File: src/rtl/genesys_pipe_pkg.sv
// Shared definitions for the pipeline-side blocks: counter width helper
// and error-flag bit positions.
package genesys_pipe_pkg;

    localparam int ERR_OVERFLOW_BIT = 0;
    localparam int ERR_CREDIT_BIT   = 1;
    localparam int ERR_W            = 2;

    typedef logic [ERR_W-1:0] err_vec_t;

    // Width able to hold every value 0..depth inclusive.
    function automatic int cnt_width(input int depth);
        return $clog2(depth + 1);
    endfunction

endpackage

File: src/rtl/pipeline_credit_sink_if.sv
// Handshake bundle between the delay pipeline, its launcher, the credit
// sink and the downstream consumer.
interface pipeline_credit_sink_if
    import genesys_pipe_pkg::*;
#(
    parameter int NUM_BITS = 16,
    parameter int DEPTH    = 4
) ();
    localparam int CNT_W = cnt_width(DEPTH);

    logic                issue;
    logic                issue_ok;
    logic                in_valid;
    logic [NUM_BITS-1:0] in_data;
    logic                out_valid;
    logic [NUM_BITS-1:0] out_data;
    logic                out_ready;
    logic [CNT_W-1:0]    count;
    logic [CNT_W-1:0]    credits;
    logic                err_overflow;
    logic                err_credit;

    modport master (
        output issue, in_valid, in_data, out_ready,
        input  issue_ok, out_valid, out_data, count, credits, err_overflow, err_credit
    );

    modport slave (
        input  issue, in_valid, in_data, out_ready,
        output issue_ok, out_valid, out_data, count, credits, err_overflow, err_credit
    );
endinterface

File: src/rtl/credit_ring_fifo.sv
// Circular FIFO with first-word fall-through read; callers guarantee no
// push while full without pop and no pop while empty.
module credit_ring_fifo
    import genesys_pipe_pkg::*;
#(
    parameter int  NUM_BITS = 16,
    parameter int  DEPTH    = 4,
    localparam int CNT_W    = cnt_width(DEPTH),
    localparam int PTR_W    = $clog2(DEPTH)
) (
    input  logic                clk,
    input  logic                rst,
    input  logic                push,
    input  logic                pop,
    input  logic [NUM_BITS-1:0] wr_data,
    output logic [NUM_BITS-1:0] rd_data,
    output logic [CNT_W-1:0]    count,
    output logic                full,
    output logic                empty
);
    logic [NUM_BITS-1:0] mem_r [DEPTH];
    logic [PTR_W-1:0]    wr_ptr_r;
    logic [PTR_W-1:0]    rd_ptr_r;
    logic [CNT_W-1:0]    count_r;

    assign full    = (count_r == CNT_W'(DEPTH));
    assign empty   = (count_r == {CNT_W{1'b0}});
    assign count   = count_r;
    // Stale storage is never exposed: the head reads as zero when empty.
    assign rd_data = empty ? {NUM_BITS{1'b0}} : mem_r[rd_ptr_r];

    // Storage array, deliberately left out of reset.
    always_ff @(posedge clk) begin
        if (push) begin
            mem_r[wr_ptr_r] <= wr_data;
        end
    end

    // Pointers and occupancy; pointers wrap naturally at DEPTH.
    always_ff @(posedge clk or posedge rst) begin
        if (rst) begin
            wr_ptr_r <= {PTR_W{1'b0}};
            rd_ptr_r <= {PTR_W{1'b0}};
            count_r  <= {CNT_W{1'b0}};
        end else begin
            if (push) begin
                wr_ptr_r <= wr_ptr_r + PTR_W'(1);
            end
            if (pop) begin
                rd_ptr_r <= rd_ptr_r + PTR_W'(1);
            end
            case ({push, pop})
                2'b10:   count_r <= count_r + CNT_W'(1);
                2'b01:   count_r <= count_r - CNT_W'(1);
                default: count_r <= count_r;
            endcase
        end
    end
endmodule

File: src/rtl/pipeline_credit_sink.sv
// Receiving end of a fixed-latency pipeline: buffers arriving items and
// returns credits to the launcher as the consumer drains them.
module pipeline_credit_sink
    import genesys_pipe_pkg::*;
#(
    parameter int  NUM_BITS = 16,
    parameter int  DEPTH    = 4,
    localparam int CNT_W    = cnt_width(DEPTH)
) (
    input  logic                   clk,
    input  logic                   rst,
    pipeline_credit_sink_if.slave  bus
);
    logic             push_s;
    logic             pop_s;
    logic             take_s;
    logic             full_s;
    logic             empty_s;
    logic [CNT_W-1:0] count_s;
    logic [CNT_W-1:0] credits_r;
    logic [CNT_W-1:0] credits_nxt_s;
    err_vec_t         err_r;
    err_vec_t         err_nxt_s;

    credit_ring_fifo #(
        .NUM_BITS (NUM_BITS),
        .DEPTH    (DEPTH)
    ) u_fifo (
        .clk     (clk),
        .rst     (rst),
        .push    (push_s),
        .pop     (pop_s),
        .wr_data (bus.in_data),
        .rd_data (bus.out_data),
        .count   (count_s),
        .full    (full_s),
        .empty   (empty_s)
    );

    // Handshake decode, credit arithmetic and sticky error accumulation.
    always_comb begin
        pop_s         = ~empty_s & bus.out_ready;
        push_s        = bus.in_valid & (~full_s | pop_s);
        take_s        = bus.issue & (credits_r != {CNT_W{1'b0}});
        credits_nxt_s = credits_r;
        err_nxt_s     = err_r;
        case ({take_s, pop_s})
            2'b10: credits_nxt_s = credits_r - CNT_W'(1);
            2'b01: begin
                if (credits_r != CNT_W'(DEPTH)) begin
                    credits_nxt_s = credits_r + CNT_W'(1);
                end else begin
                    credits_nxt_s = credits_r;
                end
            end
            default: credits_nxt_s = credits_r;
        endcase
        if (bus.in_valid & ~push_s) begin
            err_nxt_s[ERR_OVERFLOW_BIT] = 1'b1;
        end else begin
            err_nxt_s[ERR_OVERFLOW_BIT] = err_r[ERR_OVERFLOW_BIT];
        end
        if (bus.issue & (credits_r == {CNT_W{1'b0}})) begin
            err_nxt_s[ERR_CREDIT_BIT] = 1'b1;
        end else begin
            err_nxt_s[ERR_CREDIT_BIT] = err_r[ERR_CREDIT_BIT];
        end
    end

    // Credit and error registers.
    always_ff @(posedge clk or posedge rst) begin
        if (rst) begin
            credits_r <= CNT_W'(DEPTH);
            err_r     <= {ERR_W{1'b0}};
        end else begin
            credits_r <= credits_nxt_s;
            err_r     <= err_nxt_s;
        end
    end

    assign bus.issue_ok     = (credits_r != {CNT_W{1'b0}});
    assign bus.credits      = credits_r;
    assign bus.count        = count_s;
    assign bus.out_valid    = ~empty_s;
    assign bus.err_overflow = err_r[ERR_OVERFLOW_BIT];
    assign bus.err_credit   = err_r[ERR_CREDIT_BIT];
endmodule

File: src/flat_wrapper.sv
// flat-port wrapper written by rule: the top's interface ports become plain ports
module pipeline_credit_sink_flat import genesys_pipe_pkg::*;
#(
    parameter int  NUM_BITS = 16,
    parameter int  DEPTH    = 4,
    localparam int CNT_W    = cnt_width(DEPTH)
)
  (clk, rst, bus_issue, bus_in_valid, bus_in_data, bus_out_ready, bus_issue_ok, bus_out_valid, bus_out_data, bus_count, bus_credits, bus_err_overflow, bus_err_credit);
  pipeline_credit_sink_if #(.NUM_BITS(NUM_BITS), .DEPTH(DEPTH)) bus_i ();
  input  logic clk;
  input  logic rst;
  input wire logic [$bits(bus_i.issue)-1:0] bus_issue;
  input wire logic [$bits(bus_i.in_valid)-1:0] bus_in_valid;
  input wire logic [$bits(bus_i.in_data)-1:0] bus_in_data;
  input wire logic [$bits(bus_i.out_ready)-1:0] bus_out_ready;
  output wire logic [$bits(bus_i.issue_ok)-1:0] bus_issue_ok;
  output wire logic [$bits(bus_i.out_valid)-1:0] bus_out_valid;
  output wire logic [$bits(bus_i.out_data)-1:0] bus_out_data;
  output wire logic [$bits(bus_i.count)-1:0] bus_count;
  output wire logic [$bits(bus_i.credits)-1:0] bus_credits;
  output wire logic [$bits(bus_i.err_overflow)-1:0] bus_err_overflow;
  output wire logic [$bits(bus_i.err_credit)-1:0] bus_err_credit;
  assign bus_i.issue = bus_issue;
  assign bus_i.in_valid = bus_in_valid;
  assign bus_i.in_data = bus_in_data;
  assign bus_i.out_ready = bus_out_ready;
  assign bus_issue_ok = bus_i.issue_ok;
  assign bus_out_valid = bus_i.out_valid;
  assign bus_out_data = bus_i.out_data;
  assign bus_count = bus_i.count;
  assign bus_credits = bus_i.credits;
  assign bus_err_overflow = bus_i.err_overflow;
  assign bus_err_credit = bus_i.err_credit;
  pipeline_credit_sink #(.NUM_BITS(NUM_BITS), .DEPTH(DEPTH)) u_core (.clk(clk), .rst(rst), .bus(bus_i));
endmodule
File: config.mk
export PLATFORM = asap7
export DESIGN_NAME = pipeline_credit_sink_flat
export DESIGN_NICKNAME = d
export VERILOG_FILES = /design/src/rtl/genesys_pipe_pkg.sv /design/src/rtl/pipeline_credit_sink_if.sv /design/src/rtl/credit_ring_fifo.sv /design/src/rtl/pipeline_credit_sink.sv /design/src/flat_wrapper.sv
export SDC_FILE = /design/constraint.sdc
export NUM_CORES = 1
export LEC_CHECK = 0
export ABC_AREA = 1
export BUFFER_PORTS_ARGS = -buffer_cell BUFx2_ASAP7_75t_R
export CAP_MARGIN = 30
export CELL_PAD_IN_SITES_DETAIL_PLACEMENT = 0
export CELL_PAD_IN_SITES_GLOBAL_PLACEMENT = 1
export CORE_AREA = 1 1 11.4 11.6
export CORNER = TC
export CTS_CLUSTER_DIAMETER = 10
export CTS_CLUSTER_SIZE = 8
export DETAILED_ROUTE_END_ITERATION = 8
export DIE_AREA = 0 0 12.4 12.6
export PLACE_DENSITY_LB_ADDON = 0.25
export RECOVER_POWER = 50
export SETUP_SLACK_MARGIN = 20.0
export SKIP_CTS_REPAIR_TIMING = 1
export SYNTH_ARGS = -nofsm -noshare
export SYNTH_HDL_FRONTEND = slang
export SYNTH_SLANG_ARGS = --single-unit
File: constraint.sdc
# times in ps, capacitances in fF
create_clock -name clk -period 650 [get_ports clk]
set_input_delay 32.5 -clock clk [delete_from_list [all_inputs] [get_ports clk]]
set_output_delay 32.5 -clock clk [all_outputs]
set_load 2 [all_outputs]
### After elaboration in Yosys (flattened, before gate mapping)

Memory sizes are Yosys's and may differ from the RTL's.
Cells that the tools add are included.

| storage, ports and cells | value |
|---|---|
| flip-flop bits (word level) | 12 |
| bits in writable memories | 64 |
| output and inout bits | 26 |
| memories kept | 1 |

Memories:

| name | depth | width | rd ports | clocked after Yosys merged registers in | write ports | RTL line | text |
|---|---|---|---|---|---|---|---|
| u_core.u_fifo.mem_r | 4 | 16 | 1 | 0 | 1 | credit_ring_fifo.sv:21 | `logic [NUM_BITS-1:0] mem_r [DEPTH];` |

| operators by class | value |
|---|---|
| $add $sub $neg | 6 |
| equal/unequal tests | 7 |
| muxes and demuxes | 6 |
| bitwise gates (word level) | 9 |
| reduce and logical (&&, ||, !) cells | 6 |

Operator list:

| operator | count |
|---|---|
| $mux W16 | 1 |
| $pmux W3 S2 | 2 |
| $add A3 B1 Y3 const B | 2 |
| $logic_not A3 Y1 | 2 |
| $sub A3 B1 Y3 const B | 2 |
| $and A1 B1 Y1 | 5 |
| $add A2 B1 Y2 const B | 2 |
| $eq A2 B1 Y1 const B | 2 |
| $eq A2 B2 Y1 const B | 2 |
| $reduce_bool A2 Y1 | 2 |
| $eq A3 B3 Y1 const B | 1 |
| $mux W3 | 1 |
| $ne A3 B3 Y1 const B | 1 |
| $not A1 Y1 | 3 |
| $reduce_bool A3 Y1 | 1 |
| $mux W1 | 2 |
| $ne A2 B1 Y1 const B | 1 |
| $reduce_and A2 Y1 | 1 |
| $or A1 B1 Y1 | 1 |

### Logic depth before layout (Yosys ltp)

Gate-level depths: netlist of the first run.

| depth | value |
|---|---|
| depth after elaboration | 7 |
| depth in mapped cells | 9 |

### Hierarchy

From an unflattened synthesis of the first run, not the netlist that was laid out.

| unflattened totals | value |
|---|---|
| cell total of the unflattened synthesis | 439 |
| area, all modules | 58.553 sq um |

Modules (own cells, without submodules):

| module | times used | cells each | area an instance (sq um) |
|---|---|---|---|
| credit_ring_fifo | 1 | 396 | 52.823 |
| pipeline_credit_sink | 1 | 43 | 5.730 |

### Worst setup path after synthesis of the first run

OpenSTA, ideal clock, no wires.

| timing path | value |
|---|---|
| path type | register to register |
| start | register u_core.u_fifo.count_r[2], in the netlist u_core.u_fifo.count[2] |
| end | register u_core.credits_r[2], in the netlist u_core.bus.credits[2] |
| setup time | 22.2 ps |
| arrival | 276.9 ps |
| setup slack | 350.8 ps |
| cell stages (with the launch flop) | 9 |
| period minus slack after synthesis | 299.2 ps |
| cell sequence | DFFASRHQNx1 -> INVx2 -> OAI21x1 -> NOR2x1 -> FAx1 -> OAI21x1 -> NAND2x1 -> NOR3x1 -> NOR2x1 |

| between the ends | value |
|---|---|
| word-level cells in the longest chain between the ends | 6 |
| elaborated cells between the ends (all ways) | 9 |
| classes of those cells | eq/ne: 3; mux: 1; bitwise: 2; reduce/logical: 3 |

Ends and longest elaborated chain:

| item | RTL line | text |
|---|---|---|
| start, declared | credit_ring_fifo.sv:24 | `logic [CNT_W-1:0] count_r;` |
| start signal, assigned | credit_ring_fifo.sv:44 | `count_r <= {CNT_W{1'b0}};` |
| start signal, assigned | credit_ring_fifo.sv:53 | `2'b10: count_r <= count_r + CNT_W'(1);` |
| start signal, assigned | credit_ring_fifo.sv:54 | `2'b01: count_r <= count_r - CNT_W'(1);` |
| $logic_not A3 Y1 (*) | credit_ring_fifo.sv:27 | `assign empty = (count_r == {CNT_W{1'b0}});` |
| $not A1 Y1 (*) | pipeline_credit_sink.sv:42 | `pop_s = ~empty_s & bus.out_ready;` |
| $and A1 B1 Y1 (*) | pipeline_credit_sink.sv:42 |  |
| $eq A2 B1 Y1 / $eq A2 B2 Y1 (equally long branches) | pipeline_credit_sink.sv:47 | `case ({take_s, pop_s})` |
| $ne A2 B1 Y1 (no line) / $reduce_bool A2 Y1 (equally long branches) | -- |  |
| $reduce_and A2 Y1 (no line) | -- |  |
| end signal, assigned | pipeline_credit_sink.sv:73 | `credits_r <= CNT_W'(DEPTH);` |
| end signal, assigned | pipeline_credit_sink.sv:76 | `credits_r <= credits_nxt_s;` |
| end, declared | pipeline_credit_sink.sv:20 | `logic [CNT_W-1:0] credits_r;` |

Every way passes the cells marked *; elsewhere a longest branch is shown, timed or not.
A chain may end at the register's enable or synchronous reset.

### Worst setup path after layout of the first run

| timing path | value |
|---|---|
| start | register u_core.u_fifo.rd_ptr_r[1] |
| end | output port bus_out_data[0] |

| between the ends | value |
|---|---|
| word-level cells in the longest chain between the ends | 2 |

Ends and longest elaborated chain:

| item | RTL line | text |
|---|---|---|
| start, declared | credit_ring_fifo.sv:23 | `logic [PTR_W-1:0] rd_ptr_r;` |
| start signal, assigned | credit_ring_fifo.sv:43 | `rd_ptr_r <= {PTR_W{1'b0}};` |
| start signal, assigned | credit_ring_fifo.sv:50 | `rd_ptr_r <= rd_ptr_r + PTR_W'(1);` |
| $mem_v2 Z4 W16 | -- |  |
| $mux W16 | credit_ring_fifo.sv:30 | `assign rd_data = empty ? {NUM_BITS{1'b0}} : mem_r[rd_ptr_r];` |
| end, declared | flat_wrapper.sv:18 | `output wire logic [$bits(bus_i.out_data)-1:0] bus_out_data;` |

Every way passes these cells.

==> impl_metrics.ini, run 1 <==
[outcome]
outcome = completed

[timing]
period_share = 0.679
drv_slew = 0
rsz0062_at_grt = false
fin_ws_ps = 209
worst-slew-pin-transition_ps = 293
max_slew_margin = 0.0856
fmax_mhz = 2270
min_period_ps = 441
fin_skew_ps = 7.45
fin_tns_setup_ps = 0
setup_viol = 0
hold_violations = 0

[power_and_ir_drop]
seq_power_share = 0.390
p_int_mw = 0.507
swShare = 0.379
p_leak_nw = 45.6
p_switching_mw = 0.309
power_mw = 0.816
clkPwrFrac = 0.119
power_density_mw_per_mm2 = 13200
ir_worst_vdd_uv = 4920
pwr-share-comb = 0.491

[worst_setup_path]
crit_required_ps = 618
reg2reg_slack_ps = 260
cp-startpoint = u_core.u_fifo.rd_ptr_r[1]
arrival_ps = 409
critPathLaunchType = register
ff2ff_path_depth = 6
worst-path-max-fanout = 33
r2r-start = u_core.u_fifo.count[0]
rr_endpoint = u_core.u_fifo.mem_r[1][11]
crit_end = bus_out_data[0]
crit_path_end_kind = output pin
crit_type = reg2out

[cts]
clk_path_buf_depth = 2
cts-buffers-inserted = 9
worstSkewPairLatency_ps = 68
clkSinkCount = 76
clk_pin_slew_ps = 38
htree_num_levels = 3
clockRootBuffer = BUFx2
cts_tree = done

[layout]
drive_gt1_frac = 0.299
antennaDiodeCount = 0
multi_input_area_um2 = 26.1
final_cell_count_no_fill = 561
seqCellArea_um2 = 23.2
num-fill-cells = 598
final_cell_area_um2 = 62.0
syn2layout_area_growth_pct = 15.4
nNetsFinal = 502

[placement]
gp_congestion = 0.515
place_area_um2 = 56.8
dp_hpwl_um = 591
portBuffers = 46
place_inst = 496
pre_cts_ws_ps = 287

[route]
drtPass1Iterations = 4
wl_um = 920
antenna_left = 0
wl_per_cell_um = 1.64
wirelength_m2_um = 393
wl_m3_um = 436
drc_errors = 0
wl_m4_um = 58
drtIter0Drc = 43
vias_per_cell = 6.39
vias = 3582

[yosys]
yosysWarnings = 1
syn_inst = 385
synth_cell_type_count = 24
ys_seq_area_frac = 0.432
postSynthAreaPerCell_um2 = 0.140
synth_seq_cells = 76
syn_area_um2 = 53.7

[worst_hold_path]
hp-start = bus_in_data[5]
hold_class = in2reg

[run]
cap_violations = 0

[die]
start_util = 0.505
ioPinCount = 47
die_h_um = 12.6
fp.dieW_um = 12.4
die_area_um2 = 156
core_um2 = 106
row_count = 38

[global_routing]
grt_usage = 0.0735
grt_pass1_vias = 3328
grt_pass1_wl_mm = 1.49
grt_max_degree = 34
grt-ovfl-total = 0
[cell families after synthesis]
kind of cell,synth area share
AO/OA/AOI/OAI,0.295
XOR/XNOR,0.0298
adder cells (fa/ha/maj),0.00380
buffers and inverters,0.0770
flip-flops,0.432
other,0.000814
AND/OR/NAND/NOR,0.162
[cell usage after synthesis]
master	instances	share of area
NOR3x1	1	0.0030
AOI21x1	54	0.12
INVx1	16	0.013
NAND3x1	1	0.0030
BUFx2	10	0.014
AO21x2	13	0.025
AO21x1	86	0.14
AND2x4	1	0.0027
BUFx12f	4	0.020
FAx1	1	0.0038
XOR2x2	10	0.030
OR3x1	2	0.0033
NOR2x1	69	0.11
OAI21x1	6	0.013
NOR2x2	5	0.014
DFFASRHQNx1	12	0.085
BUFx6f	8	0.022
INVx2	4	0.0043
NAND2x2	1	0.0027
AND2x2	2	0.0033
BUFx3	3	0.0049
NAND2x1	11	0.018
TIEHIx1	1	0.00081
DFFHQNx1	64	0.35
[flip-flops by register name, summed over array words and instances, names as in the netlist]
name / count
u_core.err_r: 2
u_core.u_fifo.count: 3
u_core.u_fifo.rd_ptr_r: 2
u_core.bus.credits: 3
u_core.u_fifo.mem_r: 64
u_core.u_fifo.wr_ptr_r: 2
[layout by cell type (no fill, tap or decap), types with 2 or more instances in the layout]
cell type / n
AND2x2: 3
AO21x1: 86
AO21x2: 13
AOI21x1: 54
BUFx10: 2
BUFx2: 108
DFFASRHQNx1: 12
DFFHQNx1: 64
INVx1: 18
INVx2: 2
NAND2x1: 12
NOR2x1: 71
NOR2x2: 3
OAI21x1: 6
OR3x1: 2
TIEHIx1: 12
XOR2x2: 10
[worst min path at each step]
stage                                endpoint  depth (start not counted)
floorplan           u_core.u_fifo.mem_r[0][9]                          2
global placement    u_core.u_fifo.mem_r[2][0]                          1
detailed placement  u_core.u_fifo.mem_r[2][4]                          1
CTS                           u_core.err_r[0]                          2
global route        u_core.u_fifo.mem_r[0][5]                          4
finish              u_core.u_fifo.mem_r[0][5]                          4
[power by group through the flow]
| stage | combinational, mW | clock (mW) | sequential [mW] |
|---|---|---|---|
| after floorplan | 0.358 | 0 | 0.315 |
| after global placement | 0.396 | 0 | 0.327 |
| after detailed placement | 0.399 | 0 | 0.327 |
| after CTS | 0.400 | 0.0982 | 0.320 |
| after global routing | 0.424 | 0.102 | 0.324 |
| final | 0.400 | 0.0967 | 0.319 |
[metal layers]
layer / vias up / track usage / part of all wire
M7: - / 0 / 0
M3: 134 / 0.140 / 0.47
M6: 0 / 0 / 0
M4: 32 / 0.0329 / 0.063
M5: 0 / 0.0246 / 0.034
M2: 1965 / 0.164 / 0.43
M1: 1451 / - / -
[cell type report]
type / instances / share of cell area
Inverter: 20 / 0.0146
Timing Repair Buffer: 98 / 0.115
Sequential cell: 76 / 0.374
Clock buffer: 15 / 0.0285
Clock inverter: 1 / 0.00165
Multi-Input combinational cell: 263 / 0.421
Tie cell: 12 / 0.00847
Tap cell: 76 / 0.0357
[metrics by stage]
stage | utilization | hold slack (ps)
2_1_floorplan | - | 36.2
5_1_grt | 0.583 | 0.396
3_3_place_gp | 0.534 | 51.6
3_5_place_dp | 0.534 | 52.1
4_1_cts | 0.552 | -20.5
6_report | 0.583 | 6.43
[critical path: stages (launching register included)]
cell and delay [ps]:
DFFASRHQNx1 61, BUFx3 50, INVx1 109, AO21x1 50
AO21x1 24, AOI21x1 12, BUFx2 26
(Power assumes the default switching activity.)
==> run 2: changes to the inputs <==
Settings changed: CORE_AREA 1 1 11.4 11.6 to 1 1 11.8 12, DIE_AREA 0 0 12.4 12.6 to 0 0 12.8 13.
Clock period 650 ps to 420 ps, I/O delays scaled along.
==> run 2 against run 1 <==
  * Core utilization fell by 4.2 points
  * Cell count increased by 0.89%
  * Routed wire length increased by 1.8%
  * Critical endpoint is now bus_out_data[14]
==> impl_metrics.ini, run 2 (synthesis results as in run 1) <==
[run]
cap_violations = 0

[route]
drc_errors = 0
drtIter0Drc = 54
antenna_left = 0
vias_per_cell = 6.41
drtPass1Iterations = 4
wirelength_m2_um = 393
vias = 3629
wl_per_cell_um = 1.66
wl_m3_um = 447
wl_um = 937
wl_m4_um = 60

[timing]
hold_slack_ps = 8.32
max_slew_margin = 0.440
fin_skew_ps = 4.12
fmax_mhz = 3050
min_period_ps = 328
fin_tns_setup_ps = 0
setup_viol = 0
rsz0062_at_grt = false
drv_slew = 0
hold_violations = 0
period_share = 0.781
worst-slew-pin-transition_ps = 179

[layout]
syn2layout_area_growth_pct = 16.8
drive_gt1_frac = 0.305
antennaDiodeCount = 0
layout.cells.most_common = BUFx2
layout_common_cells = BUFx2 (96), AO21x1 (86), NOR2x1 (69)
regMostFlops = u_core.u_fifo.mem_r
nNetsFinal = 503
largest_reg_flops = 64

[worst_setup_path]
crit_type = reg2out
worst-path-max-fanout = 16
crit_path_max_incr_delay_ps = 75
crit_slowest_cell = DFFASRHQNx1
arrival_ps = 307
crit_chain = AND2x2 > NAND2x1 > INVx2 > AOI21x1 > BUFx2
crit_path_end_kind = output pin
critPathLaunchType = register
crit_required_ps = 399

[global_routing]
grt_pass1_vias = 3292
grt_max_degree = 33
grt-ovfl-total = 0
grt_usage = 0.0709
grt_pass1_wl_mm = 1.50

[placement]
dp_hpwl_um = 593
portBuffers = 46
gp_congestion = 0.496

[die]
ioPinCount = 47
fp.dieW_um = 12.8
row_count = 40
core_um2 = 116
die_h_um = 13
die_area_um2 = 166
start_util = 0.463

[power_and_ir_drop]
p_leak_nw = 46.8
ir_worst_vdd_uv = 7680
power_density_mw_per_mm2 = 20700

[cts]
cts-buffers-inserted = 9
clk_path_buf_depth = 2
clkSinkCount = 76
clk_pin_slew_ps = 25
worstSkewPairLatency_ps = 64
htree_num_levels = 3
clockRootBuffer = BUFx4
cts_tree = done

[worst_hold_path]
hold_class = in2reg

[outcome]
outcome = completed
## run 2: metrics by stage
stage	instance area (um2)	cells	total power, mW	worst slack [ps]	utilization
6_report	62.8	566	1.30	91.8	0.541
5_1_grt	62.8	566	1.35	75.8	0.541
4_1_cts	59.6	520	1.31	92.2	0.514
3_5_place_dp	57.3	504	1.13	103	0.494
3_3_place_gp	57.3	504	1.13	112	0.494
2_1_floorplan	54.2	396	1.04	121	-
## run 2: critical path, delay by kind of cell, from the launching register on
family / cells / cell delay [ps]
simple gates: 2 / 60
buf+inv: 2 / 76
flops: 1 / 75
compound gates: 1 / 27
## run 2: report_power, final
part           internal [mW]  total, mW  switching (mW)
Clock                  0.101      0.180          0.0787
Sequential             0.405      0.485          0.0804
Combinational          0.306      0.633           0.326
## run 2: area by class of cell
type | count | area [um2]
Multi-Input combinational cell | 263 | 26.2
Timing Repair Buffer | 99 | 7.28
Tie cell | 12 | 0.525
Clock buffer | 13 | 2.07
Tap cell | 80 | 2.33
Sequential cell | 76 | 23.2
Clock inverter | 3 | 0.248
Fill cell | 638 | 53.3
Inverter | 20 | 0.904
## run 2: path summary, 6_finish.rpt
kind,start,to,slack (ps),cells after the start
setup / recovery,u_core.u_fifo.count[0],bus_out_data[14],92,5
hold / removal,bus_out_ready,u_core.u_fifo.rd_ptr_r[0],8,3
setup reg to reg,u_core.u_fifo.count[0],u_core.u_fifo.mem_r[0][3],94,7
hold reg to reg,u_core.u_fifo.mem_r[0][8],u_core.u_fifo.mem_r[0][8],51,1
max in group asynchronous,rst,u_core.bus.credits[2],351,4
min in group asynchronous,rst,u_core.err_r[1],12,4
## run 2: per-layer routing
metal,GRT usage,share of wire,up-vias
M7,0,0,-
M1,-,-,1453
M4,0.0177,0.064,37
M5,0.0324,0.038,0
M6,0,0,0
M2,0.162,0.42,1998
M3,0.136,0.48,141
==> run 3: changes to the inputs <==
Clock period 420 ps to 330 ps, I/O delays scaled along.
==> run 3 against run 2 <==
  * Sequential share of layout area is 0.27 points higher
  * Clock-buffer cell count is 1 higher
  * Cell area is 0.72% lower
  * Global-route usage barely moved
  * Worst hold slack gained 0.27 ps
  * Largest power group unchanged
==> impl_metrics.ini, run 3 (synthesis results as in run 1) <==
[worst_hold_path]
hold_class = in2async

[run]
cap_violations = 0

[route]
wl_um = 929
drtPass1Iterations = 3
vias_per_cell = 6.16
antenna_left = 0
drtIter0Drc = 45
drc_errors = 0
wl_per_cell_um = 1.64
vias = 3497

[layout]
final_cell_area_um2 = 62.3
layout.cells.most_common = BUFx2
largest_reg_flops = 64
syn2layout_area_growth_pct = 16.0
antennaDiodeCount = 0
regMostFlops = u_core.u_fifo.mem_r
nNetsFinal = 506
fin_util = 0.537
layout_common_cells = BUFx2 (97), AO21x1 (86), NOR2x1 (69)
drive_gt1_frac = 0.309

[worst_setup_path]
crit_chain = AND2x2 > AOI21x1 > INVx2 > OR3x1 > BUFx2 > NOR2x1 > AOI21x1
crit_required_ps = 378
worst-path-buf-inv = 2
cp_top_family = simple AND/OR/NAND/NOR gates
crit_type = reg2reg
critPathLaunchType = register
crit_path_max_incr_delay_ps = 70
worst-path-max-fanout = 24
crit_slowest_cell = BUFx2
crit_path_end_kind = register
worst_path_most_repeated_cell = AOI21x1
arrival_ps = 347

[cts]
cts-buffers-inserted = 9
clk_path_buf_depth = 2
htree_num_levels = 3
cts_tree = done
clkSinkCount = 76
clockRootBuffer = BUFx4
clk_pin_slew_ps = 23
worstSkewPairLatency_ps = 63

[placement]
dp_hpwl_um = 633
portBuffers = 46
gp_congestion = 0.495
place_area_um2 = 58.2

[global_routing]
grt_pass1_wl_mm = 1.51
grt_usage = 0.0712
grt-ovfl-total = 0
grt_max_degree = 33
grt_pass1_vias = 3222

[die]
ioPinCount = 47
die_area_um2 = 166
start_util = 0.463
die_h_um = 13
core_um2 = 116
row_count = 40
fp.dieW_um = 12.8

[power_and_ir_drop]
ir_worst_vdd_uv = 9060
p_leak_nw = 46.1
power_density_mw_per_mm2 = 25700

[timing]
period_share = 0.908
max_slew_margin = 0.571
fin_tns_setup_ps = 0
rsz0062_at_grt = false
setup_viol = 0
hold_violations = 0
worst-slew-pin-transition_ps = 137
fin_skew_ps = 4.37
fmax_mhz = 3340
drv_slew = 0
min_period_ps = 300

[outcome]
outcome = completed
==> run 3: tightest hold or removal path, stage by stage <==
cell	delay, ps
BUFx2	15
BUFx2	17
BUFx2	17
INVx1	45
==> run 3: worst paths after layout <==
kind	slack, ps	start	to	depth (start not counted)
hold reg to reg	52	u_core.u_fifo.mem_r[2][7]	u_core.u_fifo.mem_r[2][7]	1
setup / recovery	30	u_core.u_fifo.count[1]	u_core.u_fifo.mem_r[0][11]	7
hold / removal	9	rst	u_core.err_r[1]	4
setup reg to reg	30	u_core.u_fifo.count[1]	u_core.u_fifo.mem_r[0][11]	7
max in group asynchronous	266	rst	u_core.bus.credits[2]	4
min in group clk	9	bus_in_valid	u_core.err_r[0]	4
==> run 3: metrics by stage <==
stage | hold slack [ps] | setup WS, ps | power (mW) | cells
after floorplan | 20.2 | 30.8 | 1.33 | 396
after global placement | 44.6 | 54.0 | 1.45 | 513
after detailed placement | 45.3 | 50.6 | 1.46 | 513
after CTS | -27.2 | 11.3 | 1.62 | 528
after global routing | 4.68 | 13.9 | 1.67 | 568
final | 8.59 | 30.4 | 1.60 | 568
==> run 3: area by class of cell <==
cell class,count,area (um2)
Tie cell,12,0.525
Clock inverter,1,0.0729
Tap cell,80,2.33
Fill cell,659,53.7
Inverter,20,0.948
Clock buffer,14,1.49
Timing Repair Buffer,102,7.54
Multi-Input combinational cell,263,26.2
Sequential cell,76,23.2
==> run 3: routing by layer <==
layer  track usage  wire (um)  vias up
M2           0.155        379     1881
M5          0.0226         26        0
M3           0.141        457      124
M4          0.0299         65       34
M7               0          0        -
M6               0          0        0
M1               -          -     1458
==> run 3: where the power goes <==
group	internal [mW]	switching [mW]	leakage (nW)
clock	0.0796	0.0896	1.85
sequential	0.516	0.0945	16.8
combinational	0.398	0.425	27.5
total	0.993	0.610	46.1
